Note: the PDK is modified. The flow below ran on IHP SG13G2 with a modified .lib file, in which the cells' delays, pin capacitances and power were randomly rescaled. The results are therefore not those of the original IHP SG13G2. The other PDK files (.lef, .gds, wire RC) are unchanged.

$ cat config.mk
export PLATFORM = ihp-sg13g2
export DESIGN_NAME = queue_reader
export DESIGN_NICKNAME = d
export VERILOG_FILES = /design/src/rtl/queue_pkg.sv /design/src/rtl/queue_reader.sv
export SDC_FILE = /design/constraint.sdc
export NUM_CORES = 1
export LEC_CHECK = 0
export ABC_AREA = 0
export BUFFER_PORTS_ARGS = -buffer_cell sg13g2_buf_2
export CELL_PAD_IN_SITES_DETAIL_PLACEMENT = 2
export CELL_PAD_IN_SITES_GLOBAL_PLACEMENT = 2
export CORE_AREA = 18 18 102 105
export DETAILED_ROUTE_END_ITERATION = 8
export DIE_AREA = 0 0 120 123
export GPL_ROUTABILITY_DRIVEN = 0
export HOLD_SLACK_MARGIN = 0.1
export LIB_FILES = /design/modified/sg13g2_stdcell_typ_1p20V_25C.lib
export PLACE_DENSITY_LB_ADDON = 0.1
export RECOVER_POWER = 100
export SLEW_MARGIN = 0
export SYNTH_ARGS = -nofsm -noshare
export SYNTH_HDL_FRONTEND = slang
export SYNTH_SLANG_ARGS = --single-unit
export TNS_END_PERCENT = 10
$ cat constraint.sdc
create_clock -name clk_10khz -period 0.8 [get_ports clk_10khz]
set_input_delay 0.16 -clock clk_10khz [delete_from_list [all_inputs] [get_ports clk_10khz]]
set_output_delay 0.16 -clock clk_10khz [all_outputs]
set_load 0.05 [all_outputs]
$ cat src/rtl/queue_pkg.sv
// queue_pkg: constants and types shared by the 8-entry byte queue and its reader.
//   DATA_WIDTH     width of a queue entry
//   LEN_WIDTH      width of the queue occupancy bus (0..QUEUE_DEPTH)
//   QUEUE_DEPTH    number of queue entries
//   reader_state_t reader FSM state encoding
package queue_pkg;

  localparam int unsigned DATA_WIDTH  = 8;
  localparam int unsigned LEN_WIDTH   = 4;
  localparam int unsigned QUEUE_DEPTH = 8;

  typedef enum logic [2:0] {
    IDLE = 3'd0,
    POP  = 3'd1,
    WAIT = 3'd2,
    HOLD = 3'd3,
    PACE = 3'd4
  } reader_state_t;

endpackage

$ cat src/rtl/queue_reader.sv
// queue_reader: consumer side of the byte queue. Pops one entry at a time and presents
// it downstream on a valid/ready handshake. All outputs are registered.
//
// Ports:
//   clk_10khz      system clock, rising-edge active
//   reset          asynchronous active-low reset
//   queue_len_in   queue occupancy, sampled only in IDLE
//   queue_data_in  queue head; the popped byte appears here one cycle after the pop
//   dequeue_out    one-cycle pop request to the queue
//   data_out       byte presented downstream, stable while valid_out is high
//   valid_out      data_out holds a byte not yet accepted
//   ready_in       downstream accept, only honoured in HOLD
//   busy_out       high in every state except IDLE
//   count_out      number of bytes accepted downstream, wraps modulo 2^CNT_WIDTH
//
// Build option: define QUEUE_READER_PACE_EN to insert PACE_CYCLES idle clocks (PACE state)
// after each accepted byte. Without it there is no PACE state and no pace counter.
module queue_reader
  import queue_pkg::*;
#(
  parameter int unsigned DATA_WIDTH  = queue_pkg::DATA_WIDTH,
  parameter int unsigned LEN_WIDTH   = queue_pkg::LEN_WIDTH,
  parameter int unsigned CNT_WIDTH   = 16,
  parameter int unsigned PACE_CYCLES = 4
) (
  input  logic                  clk_10khz,
  input  logic                  reset,
  input  logic [LEN_WIDTH-1:0]  queue_len_in,
  input  logic [DATA_WIDTH-1:0] queue_data_in,
  output logic                  dequeue_out,
  output logic [DATA_WIDTH-1:0] data_out,
  output logic                  valid_out,
  input  logic                  ready_in,
  output logic                  busy_out,
  output logic [CNT_WIDTH-1:0]  count_out
);

  // Catch nonsensical pacing values at elaboration in every build.
  if (PACE_CYCLES > 32'h0000_FFFF) begin : g_pace_range
    $error("PACE_CYCLES out of range");
  end

  reader_state_t         state_q, state_d;
  logic [DATA_WIDTH-1:0] data_q, data_d;
  logic [CNT_WIDTH-1:0]  cnt_q, cnt_d;
  logic                  valid_q, valid_d;
  logic                  deq_q, deq_d;
  logic                  busy_q, busy_d;

`ifdef QUEUE_READER_PACE_EN
  localparam int unsigned PaceW = (PACE_CYCLES > 1) ? $clog2(PACE_CYCLES + 1) : 1;
  logic [PaceW-1:0] pace_q, pace_d;
`endif

  always_comb begin
    state_d = state_q;
    data_d  = data_q;
    cnt_d   = cnt_q;
    valid_d = valid_q;
    deq_d   = 1'b0;
`ifdef QUEUE_READER_PACE_EN
    pace_d  = pace_q;
`endif
    unique case (state_q)
      IDLE: begin
        if (queue_len_in != '0) begin
          state_d = POP;
          deq_d   = 1'b1;  // registered, so dequeue_out is high exactly while in POP
        end
      end
      POP: state_d = WAIT;
      WAIT: begin
        // The queue updated its head on the pop edge, so the byte is valid now.
        data_d  = queue_data_in;
        valid_d = 1'b1;
        state_d = HOLD;
      end
      HOLD: begin
        if (ready_in) begin
          valid_d = 1'b0;
          cnt_d   = cnt_q + 1'b1;
`ifdef QUEUE_READER_PACE_EN
          if (PACE_CYCLES != 0) begin
            state_d = PACE;
            pace_d  = '0;
          end else begin
            state_d = IDLE;
          end
`else
          state_d = IDLE;
`endif
        end
      end
`ifdef QUEUE_READER_PACE_EN
      PACE: begin
        pace_d = pace_q + 1'b1;
        if (pace_q == PaceW'(PACE_CYCLES - 1)) begin
          state_d = IDLE;
        end
      end
`endif
      default: state_d = IDLE;
    endcase
    busy_d = (state_d != IDLE);
  end

  always_ff @(posedge clk_10khz or negedge reset) begin
    if (!reset) begin
      state_q <= IDLE;
      data_q  <= '0;
      cnt_q   <= '0;
      valid_q <= 1'b0;
      deq_q   <= 1'b0;
      busy_q  <= 1'b0;
    end else begin
      state_q <= state_d;
      data_q  <= data_d;
      cnt_q   <= cnt_d;
      valid_q <= valid_d;
      deq_q   <= deq_d;
      busy_q  <= busy_d;
    end
  end

`ifdef QUEUE_READER_PACE_EN
  always_ff @(posedge clk_10khz or negedge reset) begin
    if (!reset) begin
      pace_q <= '0;
    end else begin
      pace_q <= pace_d;
    end
  end
`endif

  assign dequeue_out = deq_q;
  assign data_out    = data_q;
  assign valid_out   = valid_q;
  assign busy_out    = busy_q;
  assign count_out   = cnt_q;

endmodule

$ cat ihp-sg13g2_excerpts/config.mk
# Some lines of ihp-sg13g2/config.mk
# A value set with ?= is a default, which the design's own settings replace.
export DONT_USE_CELLS += \
sg13g2_lgcp_1 \
sg13g2_sighold \
sg13g2_slgcp_1 \
sg13g2_dfrbp_2
export IO_PLACER_V ?= Metal2
export IO_PLACER_H ?= Metal3
export CORE_MARGIN ?= 17.5
export PLACE_DENSITY ?= 0.65
export MIN_ROUTING_LAYER    ?= Metal2
export MAX_ROUTING_LAYER    ?= Metal5
$ cat ihp-sg13g2_excerpts/tech.lef
# Some lines of ihp-sg13g2/lef/sg13g2_tech.lef
LAYER Metal2
  TYPE ROUTING ;
  DIRECTION VERTICAL ;
  PITCH 0.48 ;
  WIDTH 0.20 ;
END Metal2
LAYER Metal3
  TYPE ROUTING ;
  DIRECTION HORIZONTAL ;
  PITCH 0.42 ;
  WIDTH 0.20 ;
END Metal3
LAYER Metal4
  TYPE ROUTING ;
  DIRECTION VERTICAL ;
  PITCH 0.48 ;
  WIDTH 0.20 ;
END Metal4
LAYER Metal5
  TYPE ROUTING ;
  DIRECTION HORIZONTAL ;
  PITCH 0.42 ;
  WIDTH 0.20 ;
END Metal5
# Some lines of ihp-sg13g2/lef/sg13g2_stdcell.lef
SITE CoreSite
  CLASS CORE ;
  SIZE 0.48 BY 3.78 ;
END CoreSite
$ cat ihp-sg13g2_excerpts/setRC.tcl
# Some lines of ihp-sg13g2/setRC.tcl
# Resistance in kohm and capacitance in pF, per um of wire. Final timing uses extracted values instead.
set_layer_rc -layer Metal2 -resistance 2.53519E-03 -capacitance 1.69121E-04
set_layer_rc -layer Metal3 -resistance 1.54329E-03 -capacitance 1.82832E-04
set_layer_rc -layer Metal4 -resistance 6.31424E-04 -capacitance 1.66454E-04
set_layer_rc -layer Metal5 -resistance 6.84051E-04 -capacitance 8.57431E-05
set_wire_rc -signal -resistance 2.07259E-03 -capacitance 1.73072E-04
set_wire_rc -clock -resistance 2.48603E-03 -capacitance 1.44812E-04
$ cat ihp-sg13g2_excerpts/modified/cells.lib
/* modified .lib (not the original values) */
/* Excerpt of the modified library that the flow read. It holds, for a selection of cell families,
   the type with the most total area after synthesis (run 1). Some cells of the worst setup path
   after layout (run 1) are included. Some of that path's arcs have their delay table, with only the
   index points near the path's slews and loads. Of an arc's conditions, only those that set its
   delay on the path are kept. Further tables are examples, with their first few index points only.
   Other cells, attributes and tables are omitted. */
/* /design/modified/sg13g2_stdcell_typ_1p20V_25C.lib (modified) */
library (sg13g2_stdcell_typ_1p20V_25C) {
  delay_model : table_lookup;
  capacitive_load_unit (1,pf);
  leakage_power_unit : "1pW";
  time_unit : "1ns";
  voltage_unit : "1V";
  input_threshold_pct_fall : 50;
  input_threshold_pct_rise : 50;
  nom_voltage : 1.2;
  output_threshold_pct_fall : 50;
  output_threshold_pct_rise : 50;
  slew_lower_threshold_pct_fall : 20;
  slew_lower_threshold_pct_rise : 20;
  slew_upper_threshold_pct_fall : 80;
  slew_upper_threshold_pct_rise : 80;
  power_lut_template (POWER_7x7ds1) {
    variable_1 : input_transition_time;
    variable_2 : total_output_net_capacitance;
  }
  lu_table_template (TIMING_DELAY_7x7ds1) {
    variable_1 : input_net_transition;
    variable_2 : total_output_net_capacitance;
  }
  power_lut_template (passive_POWER_7x1ds1) {
    variable_1 : input_transition_time;
  }
  cell (sg13g2_a21o_1) {
    area : 12.7008;
    cell_leakage_power : 280.184;
    pin (X) {
      direction : "output";
      function : "((A1*A2)+B1)";
      timing () {
        related_pin : "A1";
        timing_sense : positive_unate;
        timing_type : combinational;
        cell_rise (TIMING_DELAY_7x7ds1) {
          index_1 ("0.0186, 0.0966, 0.174");
          index_2 ("0.001, 0.0234");
          values ( \
            "0.0500766, 0.0939052", \
            "0.0723187, 0.116225", \
            "0.0880815, 0.132684" \
          );
        }
      }
    }
    pin (A1) {
      direction : "input";
      capacitance : 0.0032611;
    }
    pin (A2) {
      direction : "input";
      capacitance : 0.00336881;
    }
    pin (B1) {
      direction : "input";
      capacitance : 0.00315796;
    }
  }
  cell (sg13g2_buf_1) {
    area : 7.2576;
    cell_leakage_power : 93.7694;
    pin (X) {
      direction : "output";
      function : "A";
      timing () {
        related_pin : "A";
        timing_sense : positive_unate;
        timing_type : combinational;
        cell_rise (TIMING_DELAY_7x7ds1) {
          index_1 ("0.0186, 0.0966, 0.174");
          index_2 ("0.001, 0.0234");
          values ( \
            "0.0377727, 0.0876394", \
            "0.0630605, 0.113413", \
            "0.0788789, 0.129792" \
          );
        }
      }
    }
    pin (A) {
      direction : "input";
      capacitance : 0.00226339;
    }
  }
  cell (sg13g2_buf_2) {
    area : 9.072;
    pin (X) {
      direction : "output";
      function : "A";
      timing () {
        related_pin : "A";
        timing_sense : positive_unate;
        timing_type : combinational;
        cell_fall (TIMING_DELAY_7x7ds1) {
          index_1 ("0.0186, 0.0966, 0.174");
          index_2 ("0.001, 0.0468");
          values ( \
            "0.0463963, 0.0931517", \
            "0.0739698, 0.121713", \
            "0.0920983, 0.141289" \
          );
        }
      }
    }
    pin (A) {
      direction : "input";
      capacitance : 0.00261926;
    }
  }
  cell (sg13g2_dfrbpq_1) {
    area : 48.9888;
    cell_leakage_power : 689.197;
    pin (Q) {
      direction : "output";
      function : "IQ";
    }
    pin (CLK) {
      direction : "input";
      capacitance : 0.00249271;
      internal_power () {
        rise_power (passive_POWER_7x1ds1) {
          index_1 ("0.0186, 0.0966, 0.174");
          values ( \
            "0.0140294, 0.0135388, 0.0135724" \
          );
        }
      }
    }
    pin (D) {
      direction : "input";
      capacitance : 0.00127766;
    }
    pin (RESET_B) {
      direction : "input";
      capacitance : 0.00457799;
    }
    ff (IQ,IQN) {
      clear : "RESET_B'";
      clocked_on : "CLK";
      next_state : "D";
    }
  }
  cell (sg13g2_dfrbpq_2) {
    area : 50.8032;
    pin (Q) {
      direction : "output";
      function : "IQ";
      timing () {
        related_pin : "CLK";
        timing_sense : non_unate;
        timing_type : rising_edge;
        cell_rise (TIMING_DELAY_7x7ds1) {
          index_1 ("0.0186, 0.0966");
          index_2 ("0.001, 0.0468");
          values ( \
            "0.128959, 0.184219", \
            "0.157872, 0.213124" \
          );
        }
      }
    }
    pin (CLK) {
      direction : "input";
      capacitance : 0.00250115;
    }
    pin (D) {
      direction : "input";
      capacitance : 0.00128095;
    }
    pin (RESET_B) {
      direction : "input";
      capacitance : 0.00461765;
    }
    ff (IQ,IQN) {
      clear : "RESET_B'";
      clocked_on : "CLK";
      next_state : "D";
    }
  }
  cell (sg13g2_inv_1) {
    area : 5.4432;
    cell_leakage_power : 78.754;
    pin (Y) {
      direction : "output";
      function : "!(A)";
      timing () {
        related_pin : "A";
        timing_sense : negative_unate;
        timing_type : combinational;
        cell_rise (TIMING_DELAY_7x7ds1) {
          index_1 ("0.0186, 0.0966, 0.174");
          index_2 ("0.001, 0.0234, 0.039");
          values ( \
            "0.0108993, 0.0449954, 0.0679126", \
            "0.0211117, 0.0675109, 0.0913413", \
            "0.0262134, 0.0853459, 0.111956" \
          );
        }
      }
    }
    pin (A) {
      direction : "input";
      capacitance : 0.00249468;
    }
  }
  cell (sg13g2_mux2_1) {
    area : 18.144;
    cell_leakage_power : 332.558;
    pin (X) {
      direction : "output";
      function : "(!S*A0)+(S*A1)";
      timing () {
        related_pin : "A0";
        timing_sense : positive_unate;
        timing_type : combinational;
        cell_rise (TIMING_DELAY_7x7ds1) {
          index_1 ("0.0186, 0.0966, 0.174");
          index_2 ("0.001, 0.0234");
          values ( \
            "0.0629876, 0.119291", \
            "0.0913016, 0.14787", \
            "0.110569, 0.16785" \
          );
        }
      }
      internal_power () {
        related_pin : "S";
        rise_power (POWER_7x7ds1) {
          index_1 ("0.0186, 0.0966");
          index_2 ("0.001, 0.0234, 0.039");
          values ( \
            "0.0103475, 0.0107814, 0.0108128", \
            "0.0102434, 0.0106553, 0.0107218" \
          );
        }
      }
    }
    pin (A0) {
      direction : "input";
      capacitance : 0.00316983;
    }
    pin (A1) {
      direction : "input";
      capacitance : 0.00328846;
    }
    pin (S) {
      direction : "input";
      capacitance : 0.00575735;
    }
  }
  cell (sg13g2_nand2_1) {
    area : 7.2576;
    pin (Y) {
      direction : "output";
      function : "!(A*B)";
      timing () {
        related_pin : "B";
        timing_sense : negative_unate;
        timing_type : combinational;
        cell_fall (TIMING_DELAY_7x7ds1) {
          index_1 ("0.0186, 0.0966, 0.174");
          index_2 ("0.001, 0.0234");
          values ( \
            "0.0255945, 0.0935678", \
            "0.0435769, 0.120494", \
            "0.053999, 0.143342" \
          );
        }
      }
    }
    pin (A) {
      direction : "input";
      capacitance : 0.00323224;
    }
    pin (B) {
      direction : "input";
      capacitance : 0.00333549;
    }
  }
  cell (sg13g2_nand4_1) {
    area : 10.8864;
    cell_leakage_power : 128.201;
    pin (Y) {
      direction : "output";
      function : "!(A*B*C*D)";
      timing () {
        related_pin : "D";
        timing_sense : negative_unate;
        timing_type : combinational;
        cell_fall (TIMING_DELAY_7x7ds1) {
          index_1 ("0.0186, 0.0966");
          index_2 ("0.001, 0.0234");
          values ( \
            "0.0605581, 0.19045", \
            "0.0794196, 0.211689" \
          );
        }
      }
    }
    pin (A) {
      direction : "input";
      capacitance : 0.00321555;
    }
    pin (B) {
      direction : "input";
      capacitance : 0.00337158;
    }
    pin (C) {
      direction : "input";
      capacitance : 0.00339256;
    }
    pin (D) {
      direction : "input";
      capacitance : 0.00335926;
    }
  }
  cell (sg13g2_nor4_1) {
    area : 10.8864;
    cell_leakage_power : 91.7809;
    pin (Y) {
      direction : "output";
      function : "!(A+B+C+D)";
    }
    pin (A) {
      direction : "input";
      capacitance : 0.00280754;
    }
    pin (B) {
      direction : "input";
      capacitance : 0.00282282;
    }
    pin (C) {
      direction : "input";
      capacitance : 0.00279399;
    }
    pin (D) {
      direction : "input";
      capacitance : 0.00266263;
    }
  }
  cell (sg13g2_nor4_2) {
    area : 21.7728;
    pin (Y) {
      direction : "output";
      function : "!(A+B+C+D)";
      timing () {
        related_pin : "A";
        timing_sense : negative_unate;
        timing_type : combinational;
        cell_rise (TIMING_DELAY_7x7ds1) {
          index_1 ("0.0186, 0.0966, 0.174");
          index_2 ("0.001, 0.0468, 0.078");
          values ( \
            "0.0811789, 0.281863, 0.416461", \
            "0.0997618, 0.300848, 0.435928", \
            "0.111919, 0.315107, 0.450341" \
          );
        }
      }
    }
    pin (A) {
      direction : "input";
      capacitance : 0.00541335;
    }
    pin (B) {
      direction : "input";
      capacitance : 0.00537413;
    }
    pin (C) {
      direction : "input";
      capacitance : 0.00533174;
    }
    pin (D) {
      direction : "input";
      capacitance : 0.00520193;
    }
  }
  cell (sg13g2_or2_1) {
    area : 9.072;
    cell_leakage_power : 120.64;
    pin (X) {
      direction : "output";
      function : "(A+B)";
      timing () {
        related_pin : "A";
        timing_sense : positive_unate;
        timing_type : combinational;
        cell_rise (TIMING_DELAY_7x7ds1) {
          index_1 ("0.0186, 0.0966, 0.174");
          index_2 ("0.001, 0.0234");
          values ( \
            "0.0293107, 0.0636173", \
            "0.0486358, 0.0832146", \
            "0.0610984, 0.0961293" \
          );
        }
      }
    }
    pin (A) {
      direction : "input";
      capacitance : 0.00291312;
    }
    pin (B) {
      direction : "input";
      capacitance : 0.0027106;
    }
  }
  cell (sg13g2_xnor2_1) {
    area : 14.5152;
    cell_leakage_power : 239.563;
    pin (Y) {
      direction : "output";
      function : "!(A^B)";
      timing () {
        related_pin : "B";
        timing_sense : positive_unate;
        timing_type : combinational;
        when : "A";
        cell_fall (TIMING_DELAY_7x7ds1) {
          index_1 ("0.0186, 0.0966");
          index_2 ("0.001, 0.0234");
          values ( \
            "0.0597101, 0.135448", \
            "0.0862851, 0.164025" \
          );
        }
      }
      internal_power () {
        related_pin : "B";
        rise_power (POWER_7x7ds1) {
          index_1 ("0.0186, 0.0966");
          index_2 ("0.001, 0.0234");
          values ( \
            "0.00604554, 0.00602042", \
            "0.00578928, 0.00590909" \
          );
        }
      }
    }
    pin (A) {
      direction : "input";
      capacitance : 0.00455365;
    }
    pin (B) {
      direction : "input";
      capacitance : 0.00412153;
    }
  }
}
Results with the modified .lib:
**Yosys cells after proc, flatten, opt, wreduce, memory -nomap -nowiden**

Cells that the tools add are included.

- Flip-flop bits (word level): 30
- Input port bits: 15
- Output and inout port bits: 27
- Word-level logic and storage cells: 24

- $add $sub $neg: 1
- Equal/unequal tests: 4
- Multiplexer cells: 7
- Reduce and logical (&&, ||, !) cells: 6

Operators by type and width:

| cell | number |
|---|---|
| $add 16x1->16 const B | 1 |
| $pmux 3 s4 | 1 |
| $eq 3x2->1 const B | 2 |
| $mux 3 | 2 |
| $reduce_and 2->1 | 2 |
| $reduce_bool 4->1 | 1 |
| $eq 3x1->1 const B | 1 |
| $logic_not 3->1 | 1 |
| $mux 1 | 3 |
| $reduce_bool 3->1 | 1 |
| $ne 2x2->1 const B | 1 |
| $pmux 1 s2 | 1 |
| $reduce_bool 2->1 | 1 |

**Depth between registers and ports, before layout**

Gate-level depths: netlist (run 1).

- Depth after elaboration: 4
- Gate-level depth with buffers: 4
- Depth with buffers taken out: 4

**Least setup slack after synthesis (run 1)**

No wires, ideal clock.

- Kind: flip-flop to flip-flop
- From: register cnt_q[0], in the netlist count_out[0]
- To: register cnt_q[15], in the netlist count_out[15]
- Setup time: 0.095 ns
- Data arrival time: 0.792 ns
- Required time: 0.705 ns
- Slack: -0.087 ns
- Stages on the path, launching flop included: 5
- Buffers on the path: 0
- Clock period less this slack: 0.887 ns
- Cells stage by stage: dfrbpq_1 > nand4_1 > nor4_1 > nand3_1 > xnor2_1

- Word-level cells in the longest chain between the ends: 1

Ends and longest elaborated chain:

| item | RTL line | source |
|---|---|---|
| start, declared | queue_reader.sv:45 | `logic [CNT_WIDTH-1:0] cnt_q, cnt_d;` |
| start signal, assigned | queue_reader.sv:118 | `cnt_q <= cnt_d;` |
| $add 16x1->16 | queue_reader.sv:81 | `cnt_d = cnt_q + 1'b1;` |

No other way between the ends.
A chain may end at the register's enable or synchronous reset.

**Worst setup path in the final report (run 1)**

- From: register cnt_q[0], in the netlist count_out[0]
- To: register cnt_q[9], in the netlist count_out[9]

The elaborated chain is that of the path after synthesis.

**The excerpt's cells in the synthesized netlist (run 1)**

Instances and area:

| library cell | number | area of all instances (µm²) |
|---|---|---|
| dfrbpq_1 | 29 | 1420.7 |
| xnor2_1 | 12 | 174.2 |
| mux2_1 | 8 | 145.2 |
| nand4_1 | 6 | 65.3 |
| nand2_1 | 7 | 50.8 |
| a21o_1 | 2 | 25.4 |
| nor4_1 | 2 | 21.8 |
| nor4_2 | 1 | 21.8 |
| or2_1 | 1 | 9.1 |
| buf_1 | 1 | 7.3 |
| inv_1 | 1 | 5.4 |
| other types (7) | 15 | 165.1 |
| all cells | 85 | 2112.0 |

**Cell delays on the worst setup path of the routed design (run 1)**

Extracted parasitics: loads include the wires, and delays are computed at the effective capacitance, not at the whole load.

- Kind: flip-flop to flip-flop
- Clock arrival at the launching flip-flop: 0.1572 ns

Arc by arc:

| library cell | arc | edges | wire delay to the input (ns) | input slew (ns) | load capacitance (pF) | cell delay (ns) |
|---|---|---|---|---|---|---|
| dfrbpq_2 | CLK->Q | rise->rise | 0.0000 | 0.0260 | 0.0085 | 0.1407 |
| nand4_1 | D->Y | rise->fall | 0.0001 | 0.0247 | 0.0030 | 0.0735 |
| buf_2 | A->X | fall->fall | 0.0000 | 0.0529 | 0.0258 | 0.0838 |
| nor4_2 | A->Y | fall->rise | 0.0005 | 0.0395 | 0.0214 | 0.1753 |
| buf_1 | A->X | rise->rise | 0.0002 | 0.1681 | 0.0059 | 0.0888 |
| nand2_1 | B->Y | rise->fall | 0.0000 | 0.0292 | 0.0046 | 0.0392 |
| xnor2_1 | B->Y | fall->fall | 0.0000 | 0.0354 | 0.0017 | 0.0679 |

- Data arrival time: 0.8274 ns
- Required time: 0.8676 ns
- Slack: 0.0402 ns

Results with the modified .lib:
==> metrics.csv, run 1 <==
stage,metric,value,unit
synthesis,"Distinct cells, synth",18,
routing,Vias/cell,5.33,
sta,fin crit share,95.0,%
clocking,CTS Buffer Depth,2,
global_routing,pin count of the biggest net entering global routing,9,
finish,fill cell count,449,
routing,ANT nets after route,0,
finish,n_diodes,0,
synthesis,#FFs+latches synth,29,
sta,RSZ-0062 raised after global routing,true,
routing,Metal4 wire length,0,um
finish,Nets,166,
synthesis,Yosys top cell by area,dfrbpq_1,
sta,Max Freq,1320,MHz
routing,final wirelength,4290,um
die,I/O pin count,42,
critical_path,data arrival time of the critical path,0.83,ns
finish,multi-input logic area,689,sq um
clocking,CTS Sinks,29,
die,Starting Density,30.4,%
critical_path,start point of the critical path,count_out[0]$_DFFE_PN0P_,
place,DP HPWL,3260,um
global_routing,initial antenna violation count,0,
finish,Layout area overhead,32.4,%
synthesis,"top cells by area, synth","dfrbpq_1 (67%), xnor2_1 (8.2%), mux2_1 (6.9%)",
synthesis,Syn Inst Count,85,
global_routing,first-pass GRT wire length,6670,um
critical_path,CP Launch Type,flip-flop,
synthesis,Syn Area/Cell,24.8,sq um
sta,Slew @ Worst Pin,0.168,ns
clocking,clock transition at the registers of the reported paths,0.03,ns
sta,Max-Slew Margin vs Limit,93.3,%
synthesis,Synth top area share,67.3,%
synthesis,Post-Syn Nets,100,
routing,DRC,0,
sta,final setup skew,0.00595,ns
critical_path,critical path type,flip-flop to flip-flop,
clocking,worst skew pair latency,0.16,ns
finish,share of cells above drive strength 1,38.5,%
sta,Final setup viols,0,
critical_path,CP Capture Type,flip-flop,
routing,Metal3 wire len,1890,um
routing,vias,832,
sta,max-fanout violation count,0,
clocking,H-tree levels,3,
clocking,Root Driver,buf_4,
critical_path,worst-path fanout max,5,
clocking,Num CTS Buffers,9,
die,Die W,120,um
global_routing,GR Util All Layers,4.34,%
outcome,run status,completed,
global_routing,grt total ovfl,0,
routing,number of DRC markers in iteration 0,22,
sta,post-route minimum period,0.760,ns
sta,fin. max-slew vios,0,
sta,final hold vios,0,
worst_hold_path,hold crit path type,primary input to flip-flop,
synthesis,Synth warnings,1,
place,PortBufs,41,
power_and_ir_drop,Peak supply drop,9.28,mV
power_and_ir_drop,power per cell area,2210,nW/um^2
die,full die area,14800,sq um
routing,routed len/inst,27.5,um
critical_path,Critical Path RT,0.87,ns
job,Max Cap Viol,0,
critical_path,worst r2r src,count_out[0]$_DFFE_PN0P_,
clocking,TritonCTS clock tree,built,
die,Die Y-Extent,123,um
synthesis,Synth Cell Area,2110,sq um
routing,top sig layer,Metal3,
routing,detailed-router iteration count before antenna repair,4,
global_routing,vias in the first global route,978,
die,Well Taps,0,
sta,Setup TNS Final,0,ns
routing,Metal2 WL,2400,um
finish,final core occ,40.3,%
synthesis,register area share after synthesis,67.3,%
finish,Storage cell area,1430,sq um
die,row count,22,
die,core box area,6950,sq um
worst_hold_path,Hold Path Origin,queue_data_in[2],
power_and_ir_drop,Leakage Power,258,nW
## Yosys cell counts (all sizes together)
cell	number
mux2	9
nand4	6
nor3	1
nand2	7
buf	1
nor4	3
inv	1
xnor2	12
nor2b	1
or2	1
xor2	4
nor2	2
a21o	2
nand3	5
nand2b	1
dfrbpq	29
## power breakdown
part / total [mW] / switching [mW] / internal, mW
clock network: 1.04 / 0.357 / 0.679
registers: 3.46 / 0.174 / 3.29
logic: 1.68 / 0.998 / 0.678
## routing by layer
layer	GRT usage, %	up-vias
Metal1	-	457
Metal2	11.0	375
Metal3	6.74	0
Metal4	0	0
Metal5	0	-
## placed cells by master (no fill, tap or decap)
cell      instances
mux2_2            1
xnor2_1          12
inv_1             1
nor3_1            1
or2_1             1
buf_2            44
dfrbpq_1         26
buf_4            10
nand3_1           5
nand4_1           6
buf_1            18
dfrbpq_2          3
nor4_1            1
nor2_1            2
nor2b_1           1
mux2_1            8
xor2_1            4
nand2_1           7
a21o_1            2
nand2b_1          1
nor4_2            2
## worst max-delay path: stages, from the launching register on
cell	delay, ns
dfrbpq_2	0.14
nand4_1	0.07
buf_2	0.08
nor4_2	0.18
buf_1	0.09
nand2_1	0.04
xnor2_1	0.07
## cell families (layout without fill, tap and decap cells)
kind of cell / after synthesis / in the layout / synth area share (%)
AOI/OAI and AO/OA: 2 / 2 / 1.20
xor gates and xnor gates: 16 / 16 / 11.0
and+or+nand+nor: 27 / 27 / 12.1
DFF: 29 / 29 / 67.3
muxes: 9 / 9 / 7.82
buffers and inverters: 2 / 73 / 0.601
## cell type report
class                      instances  share of cell area [%]
clock buffer                      16                    6.68
inverter                           1                   0.195
multi-input combinational         54                    24.7
sequential                        29                    51.0
timing repair buffer              56                    17.5
## path summary, 6_finish.rpt
check	end	slack [ns]	cells after the start
worst min-delay path	data_out[2]$_DFFE_PN0P_	0.14	2
worst max-delay path	count_out[9]$_DFFE_PN0P_	0.04	6
min in group asynchronous	state_q[0]$_DFF_PN0_	0.24	1
worst min register to register	count_out[15]$_DFFE_PN0P_	0.21	1
max in group asynchronous	count_out[10]$_DFFE_PN0P_	0.35	2
worst max register to register	count_out[9]$_DFFE_PN0P_	0.04	6
## state kept, by name, summed over array words and instances, names as in the netlist
signal / count
busy_out: 1
count_out: 16
dequeue_out: 1
valid_out: 1
state_q: 2
data_out: 8
## metrics by stage
step / hold slack [ns] / std cells / setup slack, ns / cell area, sq um / power, mW
6_report: 0.143 / 156 / 0.0402 / 2800 / 6.18
5_1_grt: 0.131 / 156 / -0.0416 / 2800 / 6.43
4_1_cts: 0.139 / 151 / 0.0415 / 2760 / 6.22
3_5_place_dp: 0.210 / 135 / -0.00302 / 2580 / 5.17
3_3_place_gp: 0.210 / 135 / 0.0109 / 2580 / 5.15
2_1_floorplan: 0.232 / 85 / -0.00609 / 2130 / 4.57
## timing repair
| item | in CTS | in global routing |
|---|---|---|
| hold buffers | 0 | 0 |
| setup buffers | 0 | 5 |
| resized for setup | 0 | 0 |
| endpoints found under the setup margin | 0 | 4 |
| hold endpoints to repair | 0 | 0 |
No activity file was read; power rests on OpenSTA's default activity.
==> inputs of run 2 (changes only) <==
- CELL_PAD_IN_SITES_DETAIL_PLACEMENT: 2 -> not set
- CELL_PAD_IN_SITES_GLOBAL_PLACEMENT: 2 -> not set
- CORE_AREA: 18 18 102 105 -> 18 18 88 91
- CTS_CLUSTER_SIZE: not set -> 8
- DIE_AREA: 0 0 120 123 -> 0 0 106 109
- PLACE_DENSITY: not set -> 0.75
- PLACE_DENSITY_LB_ADDON: 0.1 -> not set
Results with the modified .lib:
==> run 2 against run 1 <==
Against the previous run: non-clock buffer count shrank 5; wire length down 12%; sequential power about the same; register-to-register slack improved by 0.02 ns.
==> metrics.csv, run 2 (synthesis results as in run 1) <==
stage,metric,value,unit
die,Starting Density,42.3,%
routing,Vias/cell,5.32,
die,Die W,106,um
global_routing,pin count of the biggest net entering global routing,9,
routing,ANT nets after route,0,
clocking,CTS Sinks,29,
job,Max Cap Viol,0,
routing,DRC,0,
die,core box area,5000,sq um
global_routing,GR Util All Layers,4.94,%
sta,RSZ-0062 raised after global routing,true,
global_routing,vias in the first global route,946,
critical_path,CP Capture Type,flip-flop,
place,placed insts,133,
sta,Final setup viols,0,
critical_path,data arrival time of the critical path,0.81,ns
sta,final setup skew,0.00423,ns
power_and_ir_drop,Leakage Power,153,nW
critical_path,worst r2r src,state_q[1]$_DFF_PN0_,
power_and_ir_drop,power per cell area,2210,nW/um^2
finish,fill cell count,282,
clocking,clock transition at the registers of the reported paths,0.03,ns
outcome,run status,completed,
finish,Nets,161,
sta,Slew @ Worst Pin,0.175,ns
global_routing,grt total ovfl,0,
die,full die area,11600,sq um
worst_hold_path,Hold Path Origin,queue_data_in[2],
routing,number of DRC markers in iteration 0,24,
finish,most frequent cells in the layout,"buf_1 (37), dfrbpq_1 (25), buf_2 (21)",
critical_path,r2r setup slk,0.06,ns
routing,routed len/inst,25.1,um
die,I/O pin count,42,
sta,max-fanout violation count,0,
clocking,worst skew pair latency,0.15,ns
finish,share of cells above drive strength 1,25.2,%
critical_path,CP Launch Type,flip-flop,
critical_path,Worst R2R End,count_out[9]$_DFFE_PN0P_,
finish,Post-Layout Cell Count,151,
routing,detailed-router iteration count before antenna repair,3,
finish,"Design Area, Final",2720,sq um
sta,post-route minimum period,0.742,ns
finish,max FFs per register,16,
sta,Max Freq,1350,MHz
sta,Setup TNS Final,0,ns
worst_hold_path,hold crit path type,primary input to flip-flop,
place,PortBufs,41,
die,Die Y-Extent,109,um
worst_hold_path,hold-critical path depth,2,
critical_path,start point of the critical path,state_q[1]$_DFF_PN0_,
routing,Metal3 wire len,1580,um
routing,Metal2 WL,2210,um
place,placed inst area,2550,sq um
sta,Max-Slew Margin vs Limit,93.0,%
finish,n_diodes,0,
critical_path,worst-path fanout max,4,
clocking,Num CTS Buffers,9,
routing,vias,804,
clocking,CTS Buffer Depth,2,
critical_path,critical path type,flip-flop to flip-flop,
worst_hold_path,hold path endpoint,data_out[2]$_DFFE_PN0P_,
finish,"commonest non-fill, non-tap cell in the layout",buf_1,
die,row count,19,
critical_path,Critical Path RT,0.87,ns
routing,final wirelength,3790,um
power_and_ir_drop,Peak supply drop,18.3,mV
die,Well Taps,0,
clocking,H-tree levels,3,
sta,final hold vios,0,
routing,Metal4 wire length,0,um
critical_path,FF-to-FF path depth,6,
global_routing,initial antenna violation count,0,
sta,fin crit share,92.8,%
global_routing,first-pass GRT wire length,6090,um
finish,Layout area overhead,28.6,%
clocking,TritonCTS clock tree,built,
sta,fin. max-slew vios,0,
place,DP HPWL,3030,um
clocking,Root Driver,buf_4,
run 2: changes by cell type in the layout (fill, tap and decap cells not counted):
| cell | change |
|---|---|
| buf_1 | +19 |
| buf_2 | -23 |
| buf_4 | -1 |
| dfrbpq_1 | -1 |
| dfrbpq_2 | +1 |
| nand2_1 | -1 |
| nand2_2 | +1 |
run 2: layer usage:
metal	up-vias	share of wire, %	track usage, %
Metal2	357	58	13.0
Metal1	447	-	-
Metal4	0	0	0
Metal5	-	0	0
Metal3	0	42	7.34
run 2: what timing repair did:
item	CTS	global route
setup buffers	0	2
setup endpoints to repair	0	3
gates resized for setup	0	3
endpoints found under the hold margin	0	0
hold buffers	0	0
run 2: final cells by class:
class	instances	area, sq um	area share [%]
Sequential cell	29	1430	52.6
Clock buffer	16	187	6.88
Multi-Input combinational cell	54	693	25.5
Timing Repair Buffer	51	403	14.8
Inverter	1	5.44	0.200
run 2: power by group:
part | internal, mW | total [mW] | switching [mW]
Sequential | 3.30 | 3.48 | 0.182
Combinational | 0.547 | 1.52 | 0.977
Clock | 0.679 | 1.01 | 0.336
Total | 4.52 | 6.02 | 1.49
run 2: how the worst max path moves through the flow:
stage | to | slack [ns] | cells after the start
floorplan | count_out[11]$_DFFE_PN0P_ | -0.006 | 4
global placement | count_out[11]$_DFFE_PN0P_ | 0.03 | 6
detailed placement | count_out[10]$_DFFE_PN0P_ | -0.06 | 6
CTS | count_out[10]$_DFFE_PN0P_ | 0.0006 | 5
global route | count_out[10]$_DFFE_PN0P_ | -0.02 | 4
finish | count_out[9]$_DFFE_PN0P_ | 0.06 | 6
run 2: critical path, stage by stage (launching register included):
cell	delay [ns]
dfrbpq_1	0.14
nand4_1	0.08
buf_2	0.08
nor4_2	0.14
buf_2	0.10
nand2_2	0.04
xnor2_1	0.07
run 2: metrics by stage:
stage	utilization (%)	setup slack [ns]	hold WS, ns	power, mW
final	54.3	0.0580	0.150	6.02
after global routing	54.3	-0.0205	0.143	6.25
after CTS	54.8	0.000648	0.146	6.17
after detailed placement	51.1	-0.0588	0.216	5.15
after global placement	51.1	0.0276	0.205	5.11
after floorplan	-	-0.00609	0.232	4.57
==> inputs of run 3 (changes only) <==
- CORE_AREA: 18 18 88 91 -> 18 18 103 106
- DIE_AREA: 0 0 106 109 -> 0 0 121 124
- PLACE_DENSITY: 0.75 -> 0.54
Results with the modified .lib:
==> run 3 against run 2 <==
Against the previous run: count of clock-buffer cells in the layout fell by 2; final cell count is 0.66% higher; global-route usage fell by 1.2 points; total power decreased by 0.58%; clock skew is 0.0011 ns lower; flip-flop and latch count did not move; critical path depth unchanged; first-iteration DRC count grew 33%; critical endpoint unchanged.
==> metrics.csv, run 3 (synthesis results as in run 1) <==
stage,metric,value,unit
outcome,run status,completed,
sta,fin crit share,91.9,%
critical_path,Worst R2R End,count_out[9]$_DFFE_PN0P_,
die,full die area,15000,sq um
clocking,H-tree levels,3,
sta,Setup TNS Final,0,ns
clocking,Root Driver,buf_4,
finish,Storage cell area,1430,sq um
sta,final setup skew,0.00317,ns
clocking,clock transition at the registers of the reported paths,0.03,ns
routing,number of DRC markers in iteration 0,32,
clocking,CTS Sinks,29,
die,Starting Density,28.8,%
place,DP HPWL,3140,um
clocking,Num CTS Buffers,9,
finish,"commonest non-fill, non-tap cell in the layout",buf_1,
sta,final hold vios,0,
finish,share of cells above drive strength 1,25.7,%
finish,n_diodes,0,
clocking,TritonCTS clock tree,built,
job,Max Cap Viol,0,
routing,final wirelength,3840,um
routing,top sig layer,Metal4,
sta,RSZ-0062 raised after global routing,true,
routing,ANT nets after route,0,
routing,Vias/cell,5.36,
die,I/O pin count,42,
critical_path,CP Capture Type,flip-flop,
die,Die Y-Extent,124,um
routing,Metal3 wire len,1790,um
worst_hold_path,hold-critical path depth,2,
clocking,worst skew pair latency,0.15,ns
die,row count,23,
finish,max FFs per register,16,
global_routing,GR Util All Layers,3.76,%
sta,post-route minimum period,0.735,ns
die,core box area,7340,sq um
place,pre-CTS setup slack,0.0200,ns
sta,Max Freq,1360,MHz
die,Die W,121,um
sta,Slew @ Worst Pin,0.180,ns
sta,Max-Slew Margin vs Limit,92.8,%
finish,fill cell count,478,
power_and_ir_drop,Peak supply drop,31.0,mV
finish,most frequent cells in the layout,"buf_1 (36), dfrbpq_1 (26), buf_2 (22)",
critical_path,Critical Path RT,0.86,ns
routing,DRC,0,
power_and_ir_drop,Leakage Power,284,nW
place,PortBufs,41,
worst_hold_path,hold crit path type,primary input to flip-flop,
global_routing,first-pass GRT wire length,5860,um
die,Well Taps,0,
sta,fin. max-slew vios,0,
finish,Nets,164,
routing,routed len/inst,25.3,um
sta,max-fanout violation count,0,
global_routing,pin count of the biggest net entering global routing,9,
worst_hold_path,Hold Path Origin,queue_data_in[0],
routing,Metal4 wire length,9,um
global_routing,initial antenna violation count,0,
finish,final core occ,37.2,%
power_and_ir_drop,power per cell area,2190,nW/um^2
routing,vias,814,
worst_hold_path,hold path endpoint,data_out[0]$_DFFE_PN0P_,
finish,multi-input logic area,693,sq um
critical_path,r2r setup slk,0.07,ns
critical_path,worst r2r src,state_q[1]$_DFF_PN0_,
sta,Final setup viols,0,
critical_path,CP Launch Type,flip-flop,
global_routing,grt total ovfl,0,
critical_path,critical path type,flip-flop to flip-flop,
clocking,Hold Buf Count CTS,0,
global_routing,vias in the first global route,876,
critical_path,FF-to-FF path depth,6,
critical_path,data arrival time of the critical path,0.80,ns
clocking,CTS Buffer Depth,2,
routing,Metal2 WL,2040,um
critical_path,worst-path fanout max,5,
routing,detailed-router iteration count before antenna repair,4,
finish,Layout area overhead,29.3,%
sta,final setup margin,0.0651,ns
==> run 3: cell count changes in the layout (fill, tap and decap cells not counted) <==
cell	previous run	this run
buf_2	21	22
buf_1	37	36
dfrbpq_1	25	26
buf_4	9	10
dfrbpq_2	4	3
==> run 3: worst max path at each step <==
stage / startpoint / to / slack, ns / cells past startpoint
2_1_floorplan: count_out[0]$_DFFE_PN0P_ / count_out[11]$_DFFE_PN0P_ / -0.006 / 4
3_3_place_gp: ready_in / count_out[11]$_DFFE_PN0P_ / 0.04 / 6
3_5_place_dp: ready_in / count_out[11]$_DFFE_PN0P_ / 0.02 / 6
4_1_cts: count_out[3]$_DFFE_PN0P_ / count_out[11]$_DFFE_PN0P_ / 0.05 / 4
5_1_grt: state_q[1]$_DFF_PN0_ / count_out[9]$_DFFE_PN0P_ / -0.003 / 6
6_report: state_q[1]$_DFF_PN0_ / count_out[9]$_DFFE_PN0P_ / 0.07 / 6
==> run 3: critical path, stage by stage, from the launching register on <==
cell and delay [ns]:
dfrbpq_1 0.14, nand4_1 0.08, buf_4 0.08, nor4_2 0.15, buf_2 0.10, nand2_2 0.03, xnor2_1 0.07
==> run 3: layer usage <==
metal,vias up,track usage (%)
Metal2,356,9.28
Metal4,0,0
Metal5,-,0
Metal1,452,-
Metal3,6,6.06
==> run 3: metrics by stage <==
stage / total power [mW] / hold WS [ns] / std cells / cell area [sq um]
3_5_place_dp: 5.15 / 0.206 / 136 / 2580
2_1_floorplan: 4.57 / 0.232 / 85 / 2130
6_report: 5.98 / 0.155 / 152 / 2730
5_1_grt: 6.21 / 0.138 / 152 / 2730
3_3_place_gp: 5.13 / 0.204 / 136 / 2580
4_1_cts: 6.14 / 0.150 / 150 / 2750
==> run 3: repair_timing <==
action                                  in CTS  in global routing
endpoints found under the setup margin       0                  2
setup buffers                                0                  2
resized for setup                            0                  1
==> run 3: power by group <==
group / switching, mW / internal [mW] / total, mW
sequential: 0.179 / 3.29 / 3.47
combinational: 0.978 / 0.555 / 1.53
clock: 0.334 / 0.643 / 0.977
==> run 3: final cells by class <==
type,count,area share (%)
repair buffers,54,15.9
clock buffers,14,6.31
multi-input cells,54,25.4
flip-flops and latches,29,52.2
inverters,1,0.199
